The PDK used here is IHP SG13G2 with a modified .lib file: the timing, capacitance and power values were changed, while the .lef, .gds and wire RC files are unchanged. All results below are for the modified .lib, and differ from what the original PDK gives.

[config.mk]
export PLATFORM = ihp-sg13g2
export DESIGN_NAME = lsu_sequencer_flat
export DESIGN_NICKNAME = d
export VERILOG_FILES = /design/src/rtl/lsu_sequencer_if.sv /design/src/rtl/lsu_sequencer.sv /design/src/flat_wrapper.sv
export SDC_FILE = /design/constraint.sdc
export NUM_CORES = 1
export LEC_CHECK = 0
export BUFFER_PORTS_ARGS = -buffer_cell sg13g2_buf_1
export CAP_MARGIN = 20
export CORE_MARGIN = 35
export CORE_UTILIZATION = 45
export DETAILED_ROUTE_END_ITERATION = 6
export LIB_FILES = /design/modified/sg13g2_stdcell_typ_1p20V_25C.lib
export PLACE_DENSITY_LB_ADDON = 0.12
export RECOVER_POWER = 100
export SYNTH_ARGS = -nofsm -noshare
export SYNTH_HDL_FRONTEND = slang
export SYNTH_SLANG_ARGS = --single-unit
export TNS_END_PERCENT = 50
[constraint.sdc]
create_clock -name clk -period 1.6 [get_ports clk]
set_input_delay 0.32 -clock clk [delete_from_list [all_inputs] [get_ports clk]]
set_output_delay 0.32 -clock clk [all_outputs]
set_load 0.005 [all_outputs]
[src/rtl/lsu_sequencer_if.sv]
// Bundle of the core, serialiser and memory-handshake signals around the load/store sequencer.
// master = core/serialiser/memory side, slave = the sequencer itself.
interface lsu_sequencer_if;
  logic       start;
  logic       is_store;
  logic [2:0] func;
  logic       addr_bit;
  logic       mem_misaligned;
  logic       mem_ack;
  logic [4:0] bit_pos;
  logic       ser_mode;
  logic       bit_valid;
  logic       mem_req;
  logic       mem_we;
  logic [3:0] mem_be;
  logic       busy;
  logic       done;
  logic       trap_misaligned;
  logic       bus_error;

  modport master (
    output start, is_store, func, addr_bit, mem_misaligned, mem_ack,
    input  bit_pos, ser_mode, bit_valid, mem_req, mem_we, mem_be,
           busy, done, trap_misaligned, bus_error
  );

  modport slave (
    input  start, is_store, func, addr_bit, mem_misaligned, mem_ack,
    output bit_pos, ser_mode, bit_valid, mem_req, mem_we, mem_be,
           busy, done, trap_misaligned, bus_error
  );
endinterface

[src/rtl/lsu_sequencer.sv]
// Load/store sequencer: shifts in the serial address, issues one word-wide memory request
// and drives the bit-serial data phase, reporting done / misaligned trap / bus timeout.
module lsu_sequencer #(
  parameter int unsigned ADDR_BITS = 12,
  parameter int unsigned TIMEOUT   = 15
) (
  input logic           clk,
  input logic           reset,
  lsu_sequencer_if.slave bus
);

  typedef enum logic [2:0] {
    IDLE, ADDR, CHECK, SHIFT_W, REQ, SHIFT_R
  } state_e;

  localparam logic [4:0] ADDR_LAST = 5'(ADDR_BITS - 1);
  localparam logic [7:0] WAIT_LAST = 8'(TIMEOUT);

  state_e     state_q;
  logic [4:0] bit_pos_q;
  logic [7:0] wait_q;
  logic       ser_mode_q, bit_valid_q;
  logic       mem_req_q, mem_we_q;
  logic [3:0] mem_be_q;
  logic       busy_q, done_q, trap_q, bus_error_q;
  logic       is_store_q;
  logic [1:0] size_q;
  logic       a0_q, a1_q;

  logic [3:0] mem_be_d;
  logic [4:0] shift_last;

  // Sign/zero fill of loads is done in the serialiser, so the unsigned flag is not needed here.
  logic unused_func_sign;
  assign unused_func_sign = bus.func[2];

  always_comb begin
    mem_be_d   = 4'b1111;
    shift_last = 5'd31;
    unique case (size_q)
      2'b00: begin
        mem_be_d   = 4'b0001 << {a1_q, a0_q};
        shift_last = 5'd7;
      end
      2'b01: begin
        mem_be_d   = a1_q ? 4'b1100 : 4'b0011;
        shift_last = 5'd15;
      end
      default: ;
    endcase
  end

  // NOTE: every register here is state, so only non-blocking assignments are used; the three
  // status pulses default low each cycle and are raised only on the edge that ends an access.
  always_ff @(posedge clk) begin
    if (reset) begin
      state_q     <= IDLE;
      bit_pos_q   <= '0;
      wait_q      <= '0;
      ser_mode_q  <= 1'b0;
      bit_valid_q <= 1'b0;
      mem_req_q   <= 1'b0;
      mem_we_q    <= 1'b0;
      mem_be_q    <= '0;
      busy_q      <= 1'b0;
      done_q      <= 1'b0;
      trap_q      <= 1'b0;
      bus_error_q <= 1'b0;
      is_store_q  <= 1'b0;
      size_q      <= '0;
      a0_q        <= 1'b0;
      a1_q        <= 1'b0;
    end else begin
      done_q      <= 1'b0;
      trap_q      <= 1'b0;
      bus_error_q <= 1'b0;
      unique case (state_q)
        IDLE: begin
          if (bus.start) begin
            state_q    <= ADDR;
            busy_q     <= 1'b1;
            ser_mode_q <= 1'b1;
            bit_pos_q  <= '0;
            is_store_q <= bus.is_store;
            size_q     <= bus.func[1:0];
          end
        end
        ADDR: begin
          if (bit_pos_q == 5'd0) a0_q <= bus.addr_bit;
          if (bit_pos_q == 5'd1) a1_q <= bus.addr_bit;
          if (bit_pos_q == ADDR_LAST) state_q   <= CHECK;
          else                        bit_pos_q <= bit_pos_q + 5'd1;
        end
        CHECK: begin
          ser_mode_q <= 1'b0;
          bit_pos_q  <= '0;
          if (bus.mem_misaligned) begin
            state_q <= IDLE;
            busy_q  <= 1'b0;
            trap_q  <= 1'b1;
          end else if (is_store_q) begin
            state_q     <= SHIFT_W;
            bit_valid_q <= 1'b1;
          end else begin
            state_q   <= REQ;
            mem_req_q <= 1'b1;
            mem_we_q  <= 1'b0;
            mem_be_q  <= mem_be_d;
            wait_q    <= '0;
          end
        end
        SHIFT_W: begin
          if (bit_pos_q == shift_last) begin
            state_q     <= REQ;
            bit_valid_q <= 1'b0;
            bit_pos_q   <= '0;
            mem_req_q   <= 1'b1;
            mem_we_q    <= 1'b1;
            mem_be_q    <= mem_be_d;
            wait_q      <= '0;
          end else begin
            bit_pos_q <= bit_pos_q + 5'd1;
          end
        end
        REQ: begin
          // An ack on the same cycle the counter reaches the limit still completes the access.
          if (bus.mem_ack) begin
            mem_req_q <= 1'b0;
            mem_we_q  <= 1'b0;
            mem_be_q  <= '0;
            if (is_store_q) begin
              state_q <= IDLE;
              busy_q  <= 1'b0;
              done_q  <= 1'b1;
            end else begin
              state_q     <= SHIFT_R;
              bit_valid_q <= 1'b1;
              bit_pos_q   <= '0;
            end
          end else if (wait_q == WAIT_LAST) begin
            state_q     <= IDLE;
            busy_q      <= 1'b0;
            bus_error_q <= 1'b1;
            mem_req_q   <= 1'b0;
            mem_we_q    <= 1'b0;
            mem_be_q    <= '0;
          end else begin
            wait_q <= wait_q + 8'd1;
          end
        end
        SHIFT_R: begin
          if (bit_pos_q == 5'd31) begin
            state_q     <= IDLE;
            busy_q      <= 1'b0;
            done_q      <= 1'b1;
            bit_valid_q <= 1'b0;
            bit_pos_q   <= '0;
          end else begin
            bit_pos_q <= bit_pos_q + 5'd1;
          end
        end
        default: state_q <= IDLE;
      endcase
    end
  end

  assign bus.bit_pos         = bit_pos_q;
  assign bus.ser_mode        = ser_mode_q;
  assign bus.bit_valid       = bit_valid_q;
  assign bus.mem_req         = mem_req_q;
  assign bus.mem_we          = mem_we_q;
  assign bus.mem_be          = mem_be_q;
  assign bus.busy            = busy_q;
  assign bus.done            = done_q;
  assign bus.trap_misaligned = trap_q;
  assign bus.bus_error       = bus_error_q;

endmodule

[src/flat_wrapper.sv]
// flat-port wrapper written by rule: the top's interface ports become plain ports
module lsu_sequencer_flat 
#(
  parameter int unsigned ADDR_BITS = 12,
  parameter int unsigned TIMEOUT   = 15
)
  (clk, reset, bus_start, bus_is_store, bus_func, bus_addr_bit, bus_mem_misaligned, bus_mem_ack, bus_bit_pos, bus_ser_mode, bus_bit_valid, bus_mem_req, bus_mem_we, bus_mem_be, bus_busy, bus_done, bus_trap_misaligned, bus_bus_error);
  lsu_sequencer_if bus_i ();
  input logic clk;
  input logic reset;
  input wire logic [$bits(bus_i.start)-1:0] bus_start;
  input wire logic [$bits(bus_i.is_store)-1:0] bus_is_store;
  input wire logic [$bits(bus_i.func)-1:0] bus_func;
  input wire logic [$bits(bus_i.addr_bit)-1:0] bus_addr_bit;
  input wire logic [$bits(bus_i.mem_misaligned)-1:0] bus_mem_misaligned;
  input wire logic [$bits(bus_i.mem_ack)-1:0] bus_mem_ack;
  output wire logic [$bits(bus_i.bit_pos)-1:0] bus_bit_pos;
  output wire logic [$bits(bus_i.ser_mode)-1:0] bus_ser_mode;
  output wire logic [$bits(bus_i.bit_valid)-1:0] bus_bit_valid;
  output wire logic [$bits(bus_i.mem_req)-1:0] bus_mem_req;
  output wire logic [$bits(bus_i.mem_we)-1:0] bus_mem_we;
  output wire logic [$bits(bus_i.mem_be)-1:0] bus_mem_be;
  output wire logic [$bits(bus_i.busy)-1:0] bus_busy;
  output wire logic [$bits(bus_i.done)-1:0] bus_done;
  output wire logic [$bits(bus_i.trap_misaligned)-1:0] bus_trap_misaligned;
  output wire logic [$bits(bus_i.bus_error)-1:0] bus_bus_error;
  assign bus_i.start = bus_start;
  assign bus_i.is_store = bus_is_store;
  assign bus_i.func = bus_func;
  assign bus_i.addr_bit = bus_addr_bit;
  assign bus_i.mem_misaligned = bus_mem_misaligned;
  assign bus_i.mem_ack = bus_mem_ack;
  assign bus_bit_pos = bus_i.bit_pos;
  assign bus_ser_mode = bus_i.ser_mode;
  assign bus_bit_valid = bus_i.bit_valid;
  assign bus_mem_req = bus_i.mem_req;
  assign bus_mem_we = bus_i.mem_we;
  assign bus_mem_be = bus_i.mem_be;
  assign bus_busy = bus_i.busy;
  assign bus_done = bus_i.done;
  assign bus_trap_misaligned = bus_i.trap_misaligned;
  assign bus_bus_error = bus_i.bus_error;
  lsu_sequencer #(.ADDR_BITS(ADDR_BITS), .TIMEOUT(TIMEOUT)) u_core (.clk(clk), .reset(reset), .bus(bus_i));
endmodule
[ihp-sg13g2_excerpts/config.mk]
# From ihp-sg13g2/config.mk (excerpt)
# The design's config.mk overrides what is set with ?=.
export DONT_USE_CELLS += \
sg13g2_lgcp_1 \
sg13g2_sighold \
sg13g2_slgcp_1 \
sg13g2_dfrbp_2
export IO_PLACER_V ?= Metal2
export IO_PLACER_H ?= Metal3
export CORE_MARGIN ?= 17.5
export PLACE_DENSITY ?= 0.65
export MIN_ROUTING_LAYER    ?= Metal2
export MAX_ROUTING_LAYER    ?= Metal5
[ihp-sg13g2_excerpts/tech.lef]
# From ihp-sg13g2/lef/sg13g2_tech.lef (excerpt)
LAYER Metal1
  TYPE ROUTING ;
  DIRECTION HORIZONTAL ;
  PITCH 0.42 ;
  WIDTH 0.16 ;
END Metal1
LAYER Metal2
  TYPE ROUTING ;
  DIRECTION VERTICAL ;
  PITCH 0.48 ;
  WIDTH 0.20 ;
END Metal2
LAYER Metal3
  TYPE ROUTING ;
  DIRECTION HORIZONTAL ;
  PITCH 0.42 ;
  WIDTH 0.20 ;
END Metal3
LAYER Metal4
  TYPE ROUTING ;
  DIRECTION VERTICAL ;
  PITCH 0.48 ;
  WIDTH 0.20 ;
END Metal4
LAYER Metal5
  TYPE ROUTING ;
  DIRECTION HORIZONTAL ;
  PITCH 0.42 ;
  WIDTH 0.20 ;
END Metal5
# From ihp-sg13g2/lef/sg13g2_stdcell.lef (excerpt)
SITE CoreSite
  CLASS CORE ;
  SIZE 0.48 BY 3.78 ;
END CoreSite
[ihp-sg13g2_excerpts/setRC.tcl]
# From ihp-sg13g2/setRC.tcl (excerpt)
# Resistance in kohm and capacitance in pF, per um of wire. Final timing uses extracted values instead.
set_layer_rc -layer Metal2 -resistance 2.53519E-03 -capacitance 1.69121E-04
set_layer_rc -layer Metal3 -resistance 1.54329E-03 -capacitance 1.82832E-04
set_layer_rc -layer Metal4 -resistance 6.31424E-04 -capacitance 1.66454E-04
set_layer_rc -layer Metal5 -resistance 6.84051E-04 -capacitance 8.57431E-05
set_wire_rc -signal -resistance 2.07259E-03 -capacitance 1.73072E-04
set_wire_rc -clock -resistance 2.48603E-03 -capacitance 1.44812E-04
[ihp-sg13g2_excerpts/modified/cells.lib]
/* modified .lib: these are not the original PDK's values */
/* Excerpt of the modified library that the flow read. Cells: for some kinds of gate, the type with
   the most instances after synthesis (run 1). Some cells of the worst setup path after layout (run
   1) are included. Delay tables are given for some arcs of that path, cut to the rows and columns
   near its slews and loads. Of an arc's conditions, only those that set its delay on the path are
   kept. The other tables are samples, cut to their first index points. Other cells, attributes and
   tables are omitted. */
/* /design/modified/sg13g2_stdcell_typ_1p20V_25C.lib (modified) */
library (sg13g2_stdcell_typ_1p20V_25C) {
  delay_model : table_lookup;
  capacitive_load_unit (1,pf);
  leakage_power_unit : "1pW";
  time_unit : "1ns";
  voltage_unit : "1V";
  input_threshold_pct_fall : 50;
  input_threshold_pct_rise : 50;
  nom_voltage : 1.2;
  output_threshold_pct_fall : 50;
  output_threshold_pct_rise : 50;
  slew_lower_threshold_pct_fall : 20;
  slew_lower_threshold_pct_rise : 20;
  slew_upper_threshold_pct_fall : 80;
  slew_upper_threshold_pct_rise : 80;
  power_lut_template (POWER_7x7ds1) {
    variable_1 : input_transition_time;
    variable_2 : total_output_net_capacitance;
  }
  lu_table_template (TIMING_DELAY_7x7ds1) {
    variable_1 : input_net_transition;
    variable_2 : total_output_net_capacitance;
  }
  power_lut_template (passive_POWER_7x1ds1) {
    variable_1 : input_transition_time;
  }
  cell (sg13g2_a21oi_1) {
    area : 9.072;
    cell_leakage_power : 194.611;
    pin (Y) {
      direction : "output";
      function : "!((A1*A2)+B1)";
      internal_power () {
        related_pin : "B1";
        rise_power (POWER_7x7ds1) {
          index_1 ("0.0186, 0.0966");
          index_2 ("0.001, 0.0234");
          values ( \
            "0.00141106, 0.0016926", \
            "0.00137366, 0.00153601" \
          );
        }
      }
    }
    pin (A1) {
      direction : "input";
      capacitance : 0.00370712;
      rise_capacitance : 0.00367268;
      fall_capacitance : 0.00374156;
    }
    pin (A2) {
      direction : "input";
      capacitance : 0.00375087;
      rise_capacitance : 0.00380786;
      fall_capacitance : 0.00369389;
    }
    pin (B1) {
      direction : "input";
      capacitance : 0.0035403;
      rise_capacitance : 0.00362702;
      fall_capacitance : 0.00345358;
    }
  }
  cell (sg13g2_a221oi_1) {
    area : 14.5152;
    pin (Y) {
      direction : "output";
      function : "!((A1*A2)+(B1*B2)+C1)";
      timing () {
        related_pin : "A2";
        timing_sense : negative_unate;
        timing_type : combinational;
        when : "(A1 * B1 * !B2 * !C1)";
        cell_rise (TIMING_DELAY_7x7ds1) {
          index_1 ("0.0186, 0.0966");
          index_2 ("0.001, 0.0234, 0.039");
          values ( \
            "0.162511, 0.436042, 0.624047", \
            "0.203977, 0.47923, 0.667519" \
          );
        }
      }
    }
    pin (A1) {
      direction : "input";
      capacitance : 0.00364886;
      rise_capacitance : 0.00361774;
      fall_capacitance : 0.00367998;
    }
    pin (A2) {
      direction : "input";
      capacitance : 0.00369304;
      rise_capacitance : 0.00375243;
      fall_capacitance : 0.00363365;
    }
    pin (B1) {
      direction : "input";
      capacitance : 0.00359717;
      rise_capacitance : 0.00358694;
      fall_capacitance : 0.00360741;
    }
    pin (B2) {
      direction : "input";
      capacitance : 0.00371533;
      rise_capacitance : 0.00379486;
      fall_capacitance : 0.00363581;
    }
    pin (C1) {
      direction : "input";
      capacitance : 0.00351276;
      rise_capacitance : 0.00360805;
      fall_capacitance : 0.00341747;
    }
  }
  cell (sg13g2_and2_1) {
    area : 9.072;
    cell_leakage_power : 344.025;
    pin (X) {
      direction : "output";
      function : "(A*B)";
      timing () {
        related_pin : "A";
        timing_sense : positive_unate;
        timing_type : combinational;
        cell_fall (TIMING_DELAY_7x7ds1) {
          index_1 ("0.0186, 0.0966, 0.174");
          index_2 ("0.001, 0.0234, 0.039");
          values ( \
            "0.069348, 0.138127, 0.181083", \
            "0.110623, 0.181116, 0.224246", \
            "0.136349, 0.208813, 0.252198" \
          );
        }
      }
    }
    pin (A) {
      direction : "input";
      capacitance : 0.00226288;
      rise_capacitance : 0.00226449;
      fall_capacitance : 0.00226126;
    }
    pin (B) {
      direction : "input";
      capacitance : 0.00225715;
      rise_capacitance : 0.00230465;
      fall_capacitance : 0.00220964;
    }
  }
  cell (sg13g2_buf_2) {
    area : 9.072;
    pin (X) {
      direction : "output";
      function : "A";
      timing () {
        related_pin : "A";
        timing_sense : positive_unate;
        timing_type : combinational;
        cell_rise (TIMING_DELAY_7x7ds1) {
          index_1 ("0.0966, 0.174");
          index_2 ("0.001, 0.0468, 0.078");
          values ( \
            "0.125301, 0.220729, 0.27931", \
            "0.157762, 0.255175, 0.313845" \
          );
        }
      }
    }
    pin (A) {
      direction : "input";
      capacitance : 0.0024883;
      rise_capacitance : 0.00252985;
      fall_capacitance : 0.00244674;
    }
  }
  cell (sg13g2_buf_8) {
    area : 23.5872;
    cell_leakage_power : 907.424;
    pin (X) {
      direction : "output";
      function : "A";
    }
    pin (A) {
      direction : "input";
      capacitance : 0.00813749;
      rise_capacitance : 0.00827341;
      fall_capacitance : 0.00800158;
    }
  }
  cell (sg13g2_dfrbpq_1) {
    area : 48.9888;
    cell_leakage_power : 1291.61;
    pin (Q) {
      direction : "output";
      function : "IQ";
    }
    pin (CLK) {
      direction : "input";
      capacitance : 0.00360058;
      rise_capacitance : 0.00386016;
      fall_capacitance : 0.00329775;
      internal_power () {
        rise_power (passive_POWER_7x1ds1) {
          index_1 ("0.0186, 0.0966, 0.174");
          values ( \
            "0.00850604, 0.00820859, 0.00822891" \
          );
        }
      }
    }
    pin (D) {
      direction : "input";
      capacitance : 0.00184551;
      rise_capacitance : 0.00183239;
      fall_capacitance : 0.00185864;
    }
    pin (RESET_B) {
      direction : "input";
      capacitance : 0.00661266;
      rise_capacitance : 0.00662557;
      fall_capacitance : 0.00660189;
    }
    ff (IQ,IQN) {
      clear : "RESET_B'";
      clocked_on : "CLK";
      next_state : "D";
    }
  }
  cell (sg13g2_dfrbpq_2) {
    area : 50.8032;
    pin (Q) {
      direction : "output";
      function : "IQ";
      timing () {
        related_pin : "CLK";
        timing_sense : non_unate;
        timing_type : rising_edge;
        cell_fall (TIMING_DELAY_7x7ds1) {
          index_1 ("0.0186, 0.0966");
          index_2 ("0.001, 0.0468");
          values ( \
            "0.23685, 0.32542", \
            "0.29021, 0.378677" \
          );
        }
      }
    }
    pin (CLK) {
      direction : "input";
      capacitance : 0.00361278;
      rise_capacitance : 0.00387279;
      fall_capacitance : 0.00330942;
    }
    pin (D) {
      direction : "input";
      capacitance : 0.00185026;
      rise_capacitance : 0.00183733;
      fall_capacitance : 0.00186321;
    }
    pin (RESET_B) {
      direction : "input";
      capacitance : 0.00666994;
      rise_capacitance : 0.0066834;
      fall_capacitance : 0.00665872;
    }
    ff (IQ,IQN) {
      clear : "RESET_B'";
      clocked_on : "CLK";
      next_state : "D";
    }
  }
  cell (sg13g2_inv_1) {
    area : 5.4432;
    cell_leakage_power : 143.017;
    pin (Y) {
      direction : "output";
      function : "!(A)";
      timing () {
        related_pin : "A";
        timing_sense : negative_unate;
        timing_type : combinational;
        cell_rise (TIMING_DELAY_7x7ds1) {
          index_1 ("0.0186, 0.0966");
          index_2 ("0.001, 0.0234");
          values ( \
            "0.027968, 0.11546", \
            "0.0541734, 0.173235" \
          );
        }
      }
    }
    pin (A) {
      direction : "input";
      capacitance : 0.00341227;
      rise_capacitance : 0.00347385;
      fall_capacitance : 0.00335069;
    }
  }
  cell (sg13g2_mux2_1) {
    area : 18.144;
    cell_leakage_power : 541.946;
    pin (X) {
      direction : "output";
      function : "(!S*A0)+(S*A1)";
      timing () {
        related_pin : "A0";
        timing_sense : positive_unate;
        timing_type : combinational;
        cell_rise (TIMING_DELAY_7x7ds1) {
          index_1 ("0.0186, 0.0966");
          index_2 ("0.001, 0.0234, 0.039");
          values ( \
            "0.107312, 0.203237, 0.263532", \
            "0.155551, 0.251927, 0.312353" \
          );
        }
      }
    }
    pin (A0) {
      direction : "input";
      capacitance : 0.00297519;
      rise_capacitance : 0.00302062;
      fall_capacitance : 0.00292975;
    }
    pin (A1) {
      direction : "input";
      capacitance : 0.00308653;
      rise_capacitance : 0.00313178;
      fall_capacitance : 0.00304128;
    }
    pin (S) {
      direction : "input";
      capacitance : 0.00540383;
      rise_capacitance : 0.00545335;
      fall_capacitance : 0.00535431;
    }
  }
  cell (sg13g2_nand2b_1) {
    area : 9.072;
    cell_leakage_power : 267.525;
    pin (Y) {
      direction : "output";
      function : "!(!A_N*B)";
      timing () {
        related_pin : "A_N";
        timing_sense : positive_unate;
        timing_type : combinational;
        cell_rise (TIMING_DELAY_7x7ds1) {
          index_1 ("0.0186, 0.0966");
          index_2 ("0.001, 0.0234");
          values ( \
            "0.04636, 0.104631", \
            "0.0760426, 0.134822" \
          );
        }
      }
    }
    pin (A_N) {
      direction : "input";
      capacitance : 0.00221976;
      rise_capacitance : 0.00224938;
      fall_capacitance : 0.00219014;
    }
    pin (B) {
      direction : "input";
      capacitance : 0.00299512;
      rise_capacitance : 0.00311227;
      fall_capacitance : 0.00287797;
    }
  }
  cell (sg13g2_nor3_1) {
    area : 9.072;
    cell_leakage_power : 125.511;
    pin (Y) {
      direction : "output";
      function : "!(A+B+C)";
      timing () {
        related_pin : "B";
        timing_sense : negative_unate;
        timing_type : combinational;
        cell_rise (TIMING_DELAY_7x7ds1) {
          index_1 ("0.0186, 0.0966");
          index_2 ("0.001, 0.0234");
          values ( \
            "0.0848813, 0.321496", \
            "0.114815, 0.355684" \
          );
        }
      }
    }
    pin (A) {
      direction : "input";
      capacitance : 0.00298087;
      rise_capacitance : 0.00294043;
      fall_capacitance : 0.0030213;
    }
    pin (B) {
      direction : "input";
      capacitance : 0.00299204;
      rise_capacitance : 0.00298252;
      fall_capacitance : 0.00300156;
    }
    pin (C) {
      direction : "input";
      capacitance : 0.00286977;
      rise_capacitance : 0.00294642;
      fall_capacitance : 0.00279313;
    }
  }
  cell (sg13g2_o21ai_1) {
    area : 9.072;
    cell_leakage_power : 244.415;
    pin (Y) {
      direction : "output";
      function : "!((A1+A2)*B1)";
      timing () {
        related_pin : "A1";
        timing_sense : negative_unate;
        timing_type : combinational;
        cell_rise (TIMING_DELAY_7x7ds1) {
          index_1 ("0.0186, 0.0966");
          index_2 ("0.001, 0.0234, 0.039");
          values ( \
            "0.0561469, 0.187847, 0.278027", \
            "0.0800926, 0.215067, 0.305484" \
          );
        }
      }
      internal_power () {
        related_pin : "B1";
        rise_power (POWER_7x7ds1) {
          index_1 ("0.0186, 0.0966");
          index_2 ("0.001, 0.0234");
          values ( \
            "0.0014327, 0.00186716", \
            "0.00130295, 0.00166749" \
          );
        }
      }
    }
    pin (A1) {
      direction : "input";
      capacitance : 0.00418072;
      rise_capacitance : 0.00429558;
      fall_capacitance : 0.00406586;
    }
    pin (A2) {
      direction : "input";
      capacitance : 0.00414234;
      rise_capacitance : 0.00437415;
      fall_capacitance : 0.00391054;
    }
    pin (B1) {
      direction : "input";
      capacitance : 0.00397994;
      rise_capacitance : 0.00409153;
      fall_capacitance : 0.00386835;
    }
  }
  cell (sg13g2_or2_1) {
    area : 9.072;
    cell_leakage_power : 294.131;
    pin (X) {
      direction : "output";
      function : "(A+B)";
      timing () {
        related_pin : "A";
        timing_sense : positive_unate;
        timing_type : combinational;
        cell_rise (TIMING_DELAY_7x7ds1) {
          index_1 ("0.0186, 0.0966, 0.174");
          index_2 ("0.001, 0.0234, 0.039");
          values ( \
            "0.0563667, 0.122341, 0.165774", \
            "0.0935304, 0.160028, 0.203514", \
            "0.117497, 0.184864, 0.228309" \
          );
        }
      }
    }
    pin (A) {
      direction : "input";
      capacitance : 0.00246875;
      rise_capacitance : 0.0024593;
      fall_capacitance : 0.00247819;
    }
    pin (B) {
      direction : "input";
      capacitance : 0.00229712;
      rise_capacitance : 0.00234896;
      fall_capacitance : 0.00224527;
    }
  }
  cell (sg13g2_tiehi) {
    area : 7.2576;
    cell_leakage_power : 152.133;
    pin (L_HI) {
      direction : "output";
      function : "1";
    }
  }
  cell (sg13g2_xnor2_1) {
    area : 14.5152;
    cell_leakage_power : 484.97;
    pin (Y) {
      direction : "output";
      function : "!(A^B)";
      timing () {
        related_pin : "A";
        timing_sense : non_unate;
        timing_type : combinational;
        cell_rise (TIMING_DELAY_7x7ds1) {
          index_1 ("0.0186, 0.0966");
          index_2 ("0.001, 0.0234");
          values ( \
            "0.0718029, 0.246068", \
            "0.108158, 0.28853" \
          );
        }
      }
    }
    pin (A) {
      direction : "input";
      capacitance : 0.0062964;
      rise_capacitance : 0.00633358;
      fall_capacitance : 0.00625923;
    }
    pin (B) {
      direction : "input";
      capacitance : 0.00569891;
      rise_capacitance : 0.00572276;
      fall_capacitance : 0.00567505;
    }
  }
}
(results with the modified .lib)
**Word-level counts from Yosys, hierarchy flattened**

Cells that the tools add are included.
Widths: inputs -> output; s select.

- Bits in registers: 33

- Add/sub/neg operators: 2
- Equal/unequal tests: 26
- Shift-type cells: 1
- Multiplexer cells: 59
- Bitwise operators: 2
- Reduce and logical (&&, ||, !) cells: 20

Operators with widths:

| cell | number |
|---|---|
| $mux 8 | 5 |
| $mux 5 | 6 |
| $pmux 5 s6 | 1 |
| $mux 3 | 9 |
| $mux 4 | 6 |
| $pmux 8 s3 | 1 |
| $mux 1 | 21 |
| $ne 2x2->1 const B | 9 |
| $pmux 3 s6 | 1 |
| $reduce_and 5->1 | 3 |
| $pmux 4 s3 | 1 |
| $reduce_and 6->1 | 2 |
| $pmux 5 s2 | 1 |
| $add 8x1->8 const B | 1 |
| $eq 8x4->1 const B | 1 |
| $ne 2x1->1 const B | 4 |
| $pmux 1 s4 | 2 |
| $pmux 4 s2 | 1 |
| $reduce_and 2->1 | 4 |
| $reduce_bool 4->1 | 2 |
| $reduce_and 7->1 | 1 |
| $eq 3x2->1 const B | 2 |
| $eq 3x3->1 const B | 2 |
| $ne 3x2->1 const B | 2 |
| other kinds (19) | 22 |

**Depth between registers and ports, before layout**

Gate-level depths: netlist (run 1).

- Word-level depth: 5
- Depth in mapped cells: 7
- Gate-level depth less buffers: 5

**Worst setup path before layout (run 1)**

Ideal clock, no wire load.

- Path type: reg-to-reg
- Start point: reg u_core.bit_pos_q[1] (netlist: u_core.bus.bit_pos[1])
- End point: reg u_core.wait_q[1]
- Library setup time: 190 ps
- Arrival: 1342 ps
- Setup slack: 68 ps
- Stages on the path, launching flop included: 8
- Path buffers: 2
- Cells stage by stage: dfrbpq_1 and3_1 buf_2 a21oi_1 a21o_2 buf_8 nor3_1 nor3_1

- Longest elaborated chain between the ends: 3

Ends and longest elaborated chain:

| element | RTL line | source |
|---|---|---|
| from (decl) | lsu_sequencer.sv:20 | `logic [4:0] bit_pos_q;` |
| from (signal assigned) | lsu_sequencer.sv:92 | `else bit_pos_q <= bit_pos_q + 5'd1;` |
| from (signal assigned) | lsu_sequencer.sv:122 | `bit_pos_q <= bit_pos_q + 5'd1;` |
| from (signal assigned) | lsu_sequencer.sv:159 | `bit_pos_q <= bit_pos_q + 5'd1;` |
| $eq 5x5->1 | lsu_sequencer.sv:113 | `if (bit_pos_q == shift_last) begin` |
| $ne 2x1->1 (no line) | -- |  |
| $reduce_and 6->1 (no line) | -- |  |
| to (signal assigned) | lsu_sequencer.sv:148 | `wait_q <= wait_q + 8'd1;` |
| to (decl) | lsu_sequencer.sv:21 | `logic [7:0] wait_q;` |

No other way between the ends.
A chain may end at the register's enable or synchronous reset.

**Worst setup path after layout (run 1)**

- Start point: reg u_core.bit_pos_q[4] (netlist: u_core.bus.bit_pos[4])
- End point: reg u_core.wait_q[5]

The elaborated chain is that of the path after synthesis.

**Cells and area after synthesis (run 1), for the excerpt's cell types**

Instances and area:

| cell type | number | area of all instances (sq um) |
|---|---|---|
| dfrbpq_1 | 33 | 1616.6 |
| a21oi_1 | 32 | 290.3 |
| o21ai_1 | 21 | 190.5 |
| nor3_1 | 20 | 181.4 |
| inv_1 | 14 | 76.2 |
| nand2b_1 | 10 | 90.7 |
| mux2_1 | 9 | 163.3 |
| buf_8 | 5 | 117.9 |
| a221oi_1 | 5 | 72.6 |
| or2_1 | 5 | 45.4 |
| and2_1 | 4 | 36.3 |
| buf_2 | 2 | 18.1 |
| xnor2_1 | 1 | 14.5 |
| tiehi | 1 | 7.3 |
| other types (21) | 80 | 811.0 |
| all cells | 242 | 3732.2 |

**Slew, load and delay along the final worst setup path (run 1)**

With extracted wires. A load is pins plus wire; the timer also models wire resistance, so a delay can differ from the table's value at that load.

- Path type: reg-to-reg
- Launch clock arrival: 0.3213 ns

Arcs:

| cell type | pins | edges | wire delay to the input (ns) | slew at the input (ns) | fanout | output load (pF) | arc delay (ns) | output arrival (ns) |
|---|---|---|---|---|---|---|---|---|
| dfrbpq_2 | CLK to Q | rise to fall | 0.0000 | 0.0644 | 3 | 0.0178 | 0.3005 | 0.6218 |
| and2_1 | A to X | fall to fall | 0.0004 | 0.0569 | 2 | 0.0079 | 0.1110 | 0.7332 |
| a221oi_1 | A2 to Y | fall to rise | 0.0001 | 0.0428 | 3 | 0.0124 | 0.3145 | 1.0477 |
| a21o_2 | B1 to X | rise to rise | 0.0001 | 0.2932 | 7 | 0.0379 | 0.2832 | 1.3310 |
| buf_2 | A to X | rise to rise | 0.0008 | 0.1300 | 2 | 0.0106 | 0.1593 | 1.4912 |
| nor3_1 | A to Y | rise to fall | 0.0002 | 0.0494 | 1 | 0.0038 | 0.0563 | 1.5477 |
| nor3_1 | B to Y | fall to rise | 0.0000 | 0.0390 | 1 | 0.0034 | 0.1187 | 1.6664 |

- Arrival: 1.6664 ns
- Data required time: 1.7238 ns
- Setup slack: 0.0574 ns

(results with the modified .lib)
==> qor.txt, run 1 <==
status: finished, final reports clean
antenna violations before repair: 0
fraction of layout cells with a size suffix above 1: 13.6%
Die W: 161 um
Area contributors post-synth: dfrbpq_1 (43%), a21oi_1 (7.8%), o21ai_1 (5.1%)
CTS tree: done
Area Growth Syn to Fin: 27.1%
Num Clock Sinks: 33
worst hold path class: in -> reg
LEAKAGE: 525 nW
critical path's top delay family: compound AO/OA/AOI/OAI gates
Clock Skew: 0.00597 ns
hold_ws: 0.342 ns
CP peak stage delay: 0.31 ns
I/O Pins: 27
routed len/inst: 21.8 um
WP data arrival: 1.67 ns
r2r endpoint: u_core.wait_q[5]
DRT Metal2 WL: 3790 um
Hold Fails Final Rpt: 0
Residual DRC: 0
CP endpoint kind: flip-flop
pins over their fanout limit: 0
Routed Antenna Nets: 0
Hold Crit Start: bus_func[0]
dpl ws: -0.0553 ns
vias after detailed routing: 2054
antenna cells: 0
worst path bufs/invs: 1
final setup violation count: 0
top-area cell type share of the netlist area: 43.3%
Post-DP Area: 4350 um2
reg2reg setup slack: 0.06 ns
IO Port Bufs: 25
Starting Density: 47.3%
most used cell along the critical path: nor3_1
Hold EP: u_core.size_q[0]
Peak VDD IR: 0.00433 V
Metal3 wire length: 3800 um
crit path cell chain: and2_1 -> a221oi_1 -> a21o_2 -> buf_2 -> nor3_1 -> nor3_1
total grt overflow: 0
Worst-path clk slew: 0.06 ns
gpl congestion: 0.481
FF-to-FF Start: u_core.bus.bit_pos[4]
Well Taps: 0
# rows: 23
slew margin rel.: 87.3%
Worst-Skew Late Latency: 0.32 ns
Die Ht: 161 um
Final #Nets: 364
Peak Freq: 648 MHz
Final Cycle Share: 96.4%
Setup TNS: 0 ns
maxcap violations: 0
critical path class: reg -> reg
Max Slew Vio Count: 0
WL final: 7820 um
die area: 25900 um2
cts bufs inserted: 9
drt pass-1 iters: 4
Worst Tran Pin Value: 0.318 ns
post-route cell area: 4740 um2
core area: 7890 um2
detailed placement HPWL: 6060 um
final design utilization: 60.1%
CP Launch Type: flip-flop
Via density: 5.72
post-synthesis cell type count: 35
clock root cell: buf_4
Top FF cell, synth: dfrbpq_1
reg2reg path depth: 6
sequential area share after synthesis: 43.3%
global-route wire length before repair: 12300 um
hold_buf cts: 0
fill count: 442
hold path depth: 3
Avg Inst Size Synth: 15.4 um2
fin worst setup slack: 0.0573 ns
Max Root-Sink Buffers: 2
largest net degree at the start of global routing: 9
vias in the first global route: 2032
Synth top cells by count: dfrbpq_1 (33), a21oi_1 (32), o21ai_1 (21)
Syn Inst Count: 242
#FFs+latches synth: 33
Yosys top cell by area: dfrbpq_1
Critical Path Start: u_core.bus.bit_pos[4]
H-tree depth: 3
Synth Warn #: 1
Metal4 routed WL: 185 um
unrepaired setup endpoints after global routing: yes
drt initial violations: 74
worst path required time: 1.72 ns
Cell Area, Synth: 3730 um2
most frequent cell after synthesis: dfrbpq_1
Total GRT Usage: 4.11%
worst-path fanout max: 7
PD cells: 390 nW/um2
Slowest cell on crit path: a221oi_1
fin crit period: 1.54 ns
Top Layer Used: Metal5
-- logic make-up (layout without fill, tap and decap cells) --
kind of cell,count (synthesis),count (layout),synth area share [%]
multiplexers,9,9,4.38
buffers and inverters,28,113,7.24
XOR/XNOR,1,1,0.389
AND/OR/NAND/NOR,105,105,27.2
other,1,33,0.194
AO/OA/AOI/OAI,65,65,17.3
flip-flops,33,33,43.3
-- per-stage QoR --
stage / instances / power, mW
4_1_cts: 352 / 1.84
6_report: 359 / 1.85
3_3_place_gp: 333 / 1.22
3_5_place_dp: 333 / 1.22
5_1_grt: 359 / 1.94
2_1_floorplan: 274 / 1.14
-- placed cells by master, fill, tap and decap left out, types with 3 or more instances in the layout --
master / netlist / routed
tiehi: 1 / 33
dfrbpq_1: 33 / 28
buf_2: 2 / 7
nor3_1: 20 / 17
mux2_1: 9 / 9
buf_8: 5 / 4
inv_1: 14 / 14
dfrbpq_2: 0 / 5
and2_1: 4 / 4
or4_1: 3 / 3
nand3_1: 7 / 7
buf_4: 1 / 17
nor2_1: 13 / 13
nor3_2: 2 / 5
a221oi_1: 5 / 5
a21o_1: 5 / 5
nor2b_1: 11 / 11
nor4_1: 3 / 3
nand3b_1: 3 / 3
a21oi_1: 32 / 28
a21oi_2: 1 / 5
nand2b_1: 10 / 10
or2_1: 5 / 5
and3_1: 3 / 3
nand4_1: 6 / 6
buf_1: 5 / 70
nand2_1: 8 / 8
o21ai_1: 21 / 21
-- worst min-delay path, stage by stage --
cell and delay (ns):
buf_1 0.07, mux2_1 0.15, nor2b_1 0.08
-- per-layer routing --
metal,GRT usage (%),up-vias
Metal3,7.00,33
Metal4,0,2
Metal5,0,-
Metal2,9.69,931
Metal1,-,1088
-- report_power, final --
group	internal [mW]	total [mW]	switching [mW]
combinational	0.134	0.321	0.187
clock	0.372	0.613	0.240
sequential	0.895	0.917	0.0211
-- worst max-delay path by stage --
| stage | to | slack, ns | depth (start not counted) |
|---|---|---|---|
| 2_1_floorplan | u_core.wait_q[1] | 0.07 | 7 |
| 3_3_place_gp | u_core.bus.bit_valid | -0.01 | 6 |
| 3_5_place_dp | u_core.bus.bit_valid | -0.06 | 6 |
| 4_1_cts | u_core.wait_q[4] | 0.005 | 5 |
| 5_1_grt | u_core.wait_q[5] | -0.02 | 6 |
| 6_report | u_core.wait_q[5] | 0.06 | 6 |
-- sequential cells by signal, indices dropped and copies added, names as in the netlist, 2 cells and up --
signal,flops
u_core.bus.bit_pos,5
u_core.bus.mem_be,4
u_core.size_q,2
u_core.state_q,3
u_core.wait_q,8
-- what timing repair did --
item,in CTS,in global routing
setup endpoints to repair,9,20
cloned,0,0
setup buffers,3,7
pin swaps,0,11
gates resized for setup,3,16
-- area by class of cell --
| cell class | instances | area, um2 | area share, % |
|---|---|---|---|
| tie cells | 33 | 240 | 5.05 |
| multi-input cells | 180 | 1880 | 39.7 |
| clock buffers | 16 | 232 | 4.90 |
| flip-flops and latches | 33 | 1630 | 34.3 |
| inverters | 15 | 83.5 | 1.76 |
| repair buffers | 82 | 680 | 14.3 |
(Power assumes the default switching activity.)
==> inputs of run 2 (changes only) <==
--- a/config.mk
+++ b/config.mk
@@ -10,6 +10,7 @@
 export CORE_MARGIN = 35
 export CORE_UTILIZATION = 45
 export DETAILED_ROUTE_END_ITERATION = 6
+export GPL_TIMING_DRIVEN = 0
 export LIB_FILES = /design/modified/sg13g2_stdcell_typ_1p20V_25C.lib
 export PLACE_DENSITY_LB_ADDON = 0.12
 export RECOVER_POWER = 100
(results with the modified .lib)
==> qor.txt, run 2 (synthesis gave the netlist of run 1 again) <==
reg2reg setup slack: -0.07 ns (-0.13 ns)
# rows: 23 (unchanged)
worst path bufs/invs: 3 (+2)
pins over their fanout limit: 0 (unchanged)
critical path's top delay family: simple AND/OR/NAND/NOR gates
FF-to-FF Start: u_core.bus.bit_pos[1]
Global Route Metal4 Usage: 0% (unchanged)
post-route cell area: 4900 um2 (+3.4%)
detailed placement HPWL: 6130 um (+1.0%)
fill count: 434 (-1.8%)
Metal4 routed WL: 221 um (+19%)
I/O Pins: 27 (unchanged)
Starting Density: 47.3% (unchanged)
die area: 25900 um2 (unchanged)
register area: 1630 um2 (+0.22%)
Peak VDD IR: 0.00331 V (-23%)
clock root cell: buf_4
LEAKAGE: 505 nW (-3.7%)
fin crit period: 1.67 ns (+0.125 ns)
total grt overflow: 0 (unchanged)
CP Launch Type: flip-flop
CP peak stage delay: 0.29 ns (-0.02 ns)
reg2reg path depth: 8 (+2)
power share of the combinational group: 19.3% (+2.0 points)
Slowest cell on crit path: dfrbpq_1
WL final: 8340 um (+6.7%)
worst hold path class: in -> reg
Max Slew Vio Count: 0 (unchanged)
CTS tree: done
Peak Freq: 600 MHz (-7.5%)
gr busiest metal: Metal2
Critical Path Start: u_core.bus.bit_pos[1]
Metal2 Use GR: 10.4% (+0.69 points)
Setup TNS: -0.607 ns (-0.607 ns)
unrepaired setup endpoints after global routing: yes
worst path required time: 1.73 ns (about the same)
worst-path fanout max: 8 (+1)
Metal3 wire length: 3960 um (+4.1%)
register name with the most flops: u_core.wait_q
Hold Fails Final Rpt: 0 (unchanged)
drt initial violations: 108 (+46%)
hold_ws: 0.340 ns (-0.00263 ns)
fraction of layout cells with a size suffix above 1: 18.2% (+4.6 points)
sequential power share: 48.3% (-1.2 points)
Well Taps: 0 (unchanged)
Crit path depth: 8 (+2)
Post-DP Area: 4230 um2 (-3.0%)
status: finished with violations
PD cells: 386 nW/um2 (-0.95%)
vias after detailed routing: 2005 (-2.4%)
final design utilization: 62.2% (+2.0 points)
IO Port Bufs: 24 (-4.0%)
global-route wire length before repair: 13100 um (+6.5%)
DRT Metal2 WL: 4160 um (+9.9%)
maxcap violations: 0 (unchanged)
Area Growth Syn to Fin: 31.4%
core area: 7890 um2 (unchanged)
WP data arrival: 1.80 ns (+0.13 ns)
Num Clock Sinks: 33 (unchanged)
Final Cycle Share: 104% (+7.8 points)
antenna violations before repair: 0 (unchanged)
drt pass-1 iters: 4 (unchanged)
Clock Skew: 0.00829 ns (+0.00232 ns)
Worst-Skew Late Latency: 0.32 ns (about the same)
Clk network pwr share: 32.4% (-0.7 points)
Total GRT Usage: 4.39% (+0.29 points)
switch share: 24.3% (+0.086 points)
Worst Tran Pin Value: 0.342 ns (+0.0237 ns)
crit path cell chain: and3_1 -> buf_2 -> a21oi_2 -> a21o_2 -> buf_8 -> buf_16 -> nor3_1 -> nor3_1
critical path class: reg -> reg
most frequent cells in the layout: buf_1 (57), tiehi (33), dfrbpq_1 (26)
routed len/inst: 23.8 um (+9.2%)
CP endpoint kind: flip-flop
total power: 1.89 mW (+2.4%)
Residual DRC: 0 (unchanged)
most used cell along the critical path: nor3_1
largest net degree at the start of global routing: 9 (unchanged)
Worst-path clk slew: 0.06 ns (about the same)
commonest non-fill, non-tap cell in the layout: buf_1
r2r endpoint: u_core.wait_q[3]
failing checks: setup timing
footprint of the multi-input gates: 1920 um2 (+2.2%)
hold_buf cts: 0 (unchanged)
Placed Instances: 310 (-6.9%)
fin cells: 351 (-2.2%)
crit path capture: u_core.wait_q[3]
slew margin rel.: 86.4% (-0.94 points)
Die Ht: 161 um (unchanged)
Via density: 5.71 (-0.16%)
Pint: 1.43 mW (+2.3%)
Switching Power: 461 uW (+2.8%)
max reg flops: 8 (unchanged)
antenna cells: 0 (unchanged)
dpl ws: -0.708 ns (-0.653 ns)
Die W: 161 um (unchanged)
Metal3 Track Usage GR: 7.48% (+0.48 points)
final setup violation count: 19 (+19)
H-tree depth: 3 (unchanged)
gpl congestion: 0.480 (-0.23%)
Final #Nets: 356 (-2.2%)
cts bufs inserted: 9 (unchanged)
Max Root-Sink Buffers: 2 (unchanged)
vias in the first global route: 2077 (+2.2%)
Routed Antenna Nets: 0 (unchanged)
fin worst setup slack: -0.0679 ns (-0.125 ns)
run 2: cell count changes in the layout (fill, tap and decap cells not counted), sizes merged:
cell and change:
buf -8
run 2: layout make-up:
cell class | instances | area share (%)
Tie cell | 33 | 4.88
Inverter | 15 | 1.74
Timing Repair Buffer | 62 | 12.9
Sequential cell | 33 | 33.2
Buffer | 12 | 3.33
Multi-Input combinational cell | 180 | 39.2
Clock buffer | 16 | 4.74
run 2: routing by layer:
metal | share of wire (%) | vias to the layer above
Metal5 | 0 | -
Metal4 | 2.6 | 0
Metal3 | 47 | 38
Metal2 | 50 | 905
Metal1 | - | 1062
run 2: how the worst min path moves through the flow:
stage,from,end,slack (ns),cells after the start
5_1_grt,bus_func[0],u_core.size_q[0],0.32,3
6_report,bus_mem_misaligned,u_core.bus.trap_misaligned,0.34,3
4_1_cts,bus_mem_misaligned,u_core.bus.trap_misaligned,0.32,3
2_1_floorplan,u_core.wait_q[2],u_core.wait_q[2],0.38,2
3_3_place_gp,u_core.bus.ser_mode,u_core.bus.ser_mode,0.39,2
3_5_place_dp,u_core.bus.ser_mode,u_core.bus.ser_mode,0.40,2
run 2: timing repair:
action	in CTS	in global routing
setup buffers	25	1
endpoints found under the setup margin	26	26
pin swaps	11	8
hold endpoints to repair	0	0
gates resized for setup	41	12
run 2: worst min-delay path, cell delays in order:
cell and delay [ns]:
buf_1 0.14, inv_1 0.08, nor4_1 0.06
run 2: power by group through the flow:
stage	Combinational, mW	Sequential (mW)	Clock [mW]
after global placement	0.282	0.930	0
after detailed placement	0.291	0.932	0
after floorplan	0.212	0.927	0
after CTS	0.352	0.914	0.629
final	0.366	0.915	0.614
after global routing	0.398	0.916	0.659
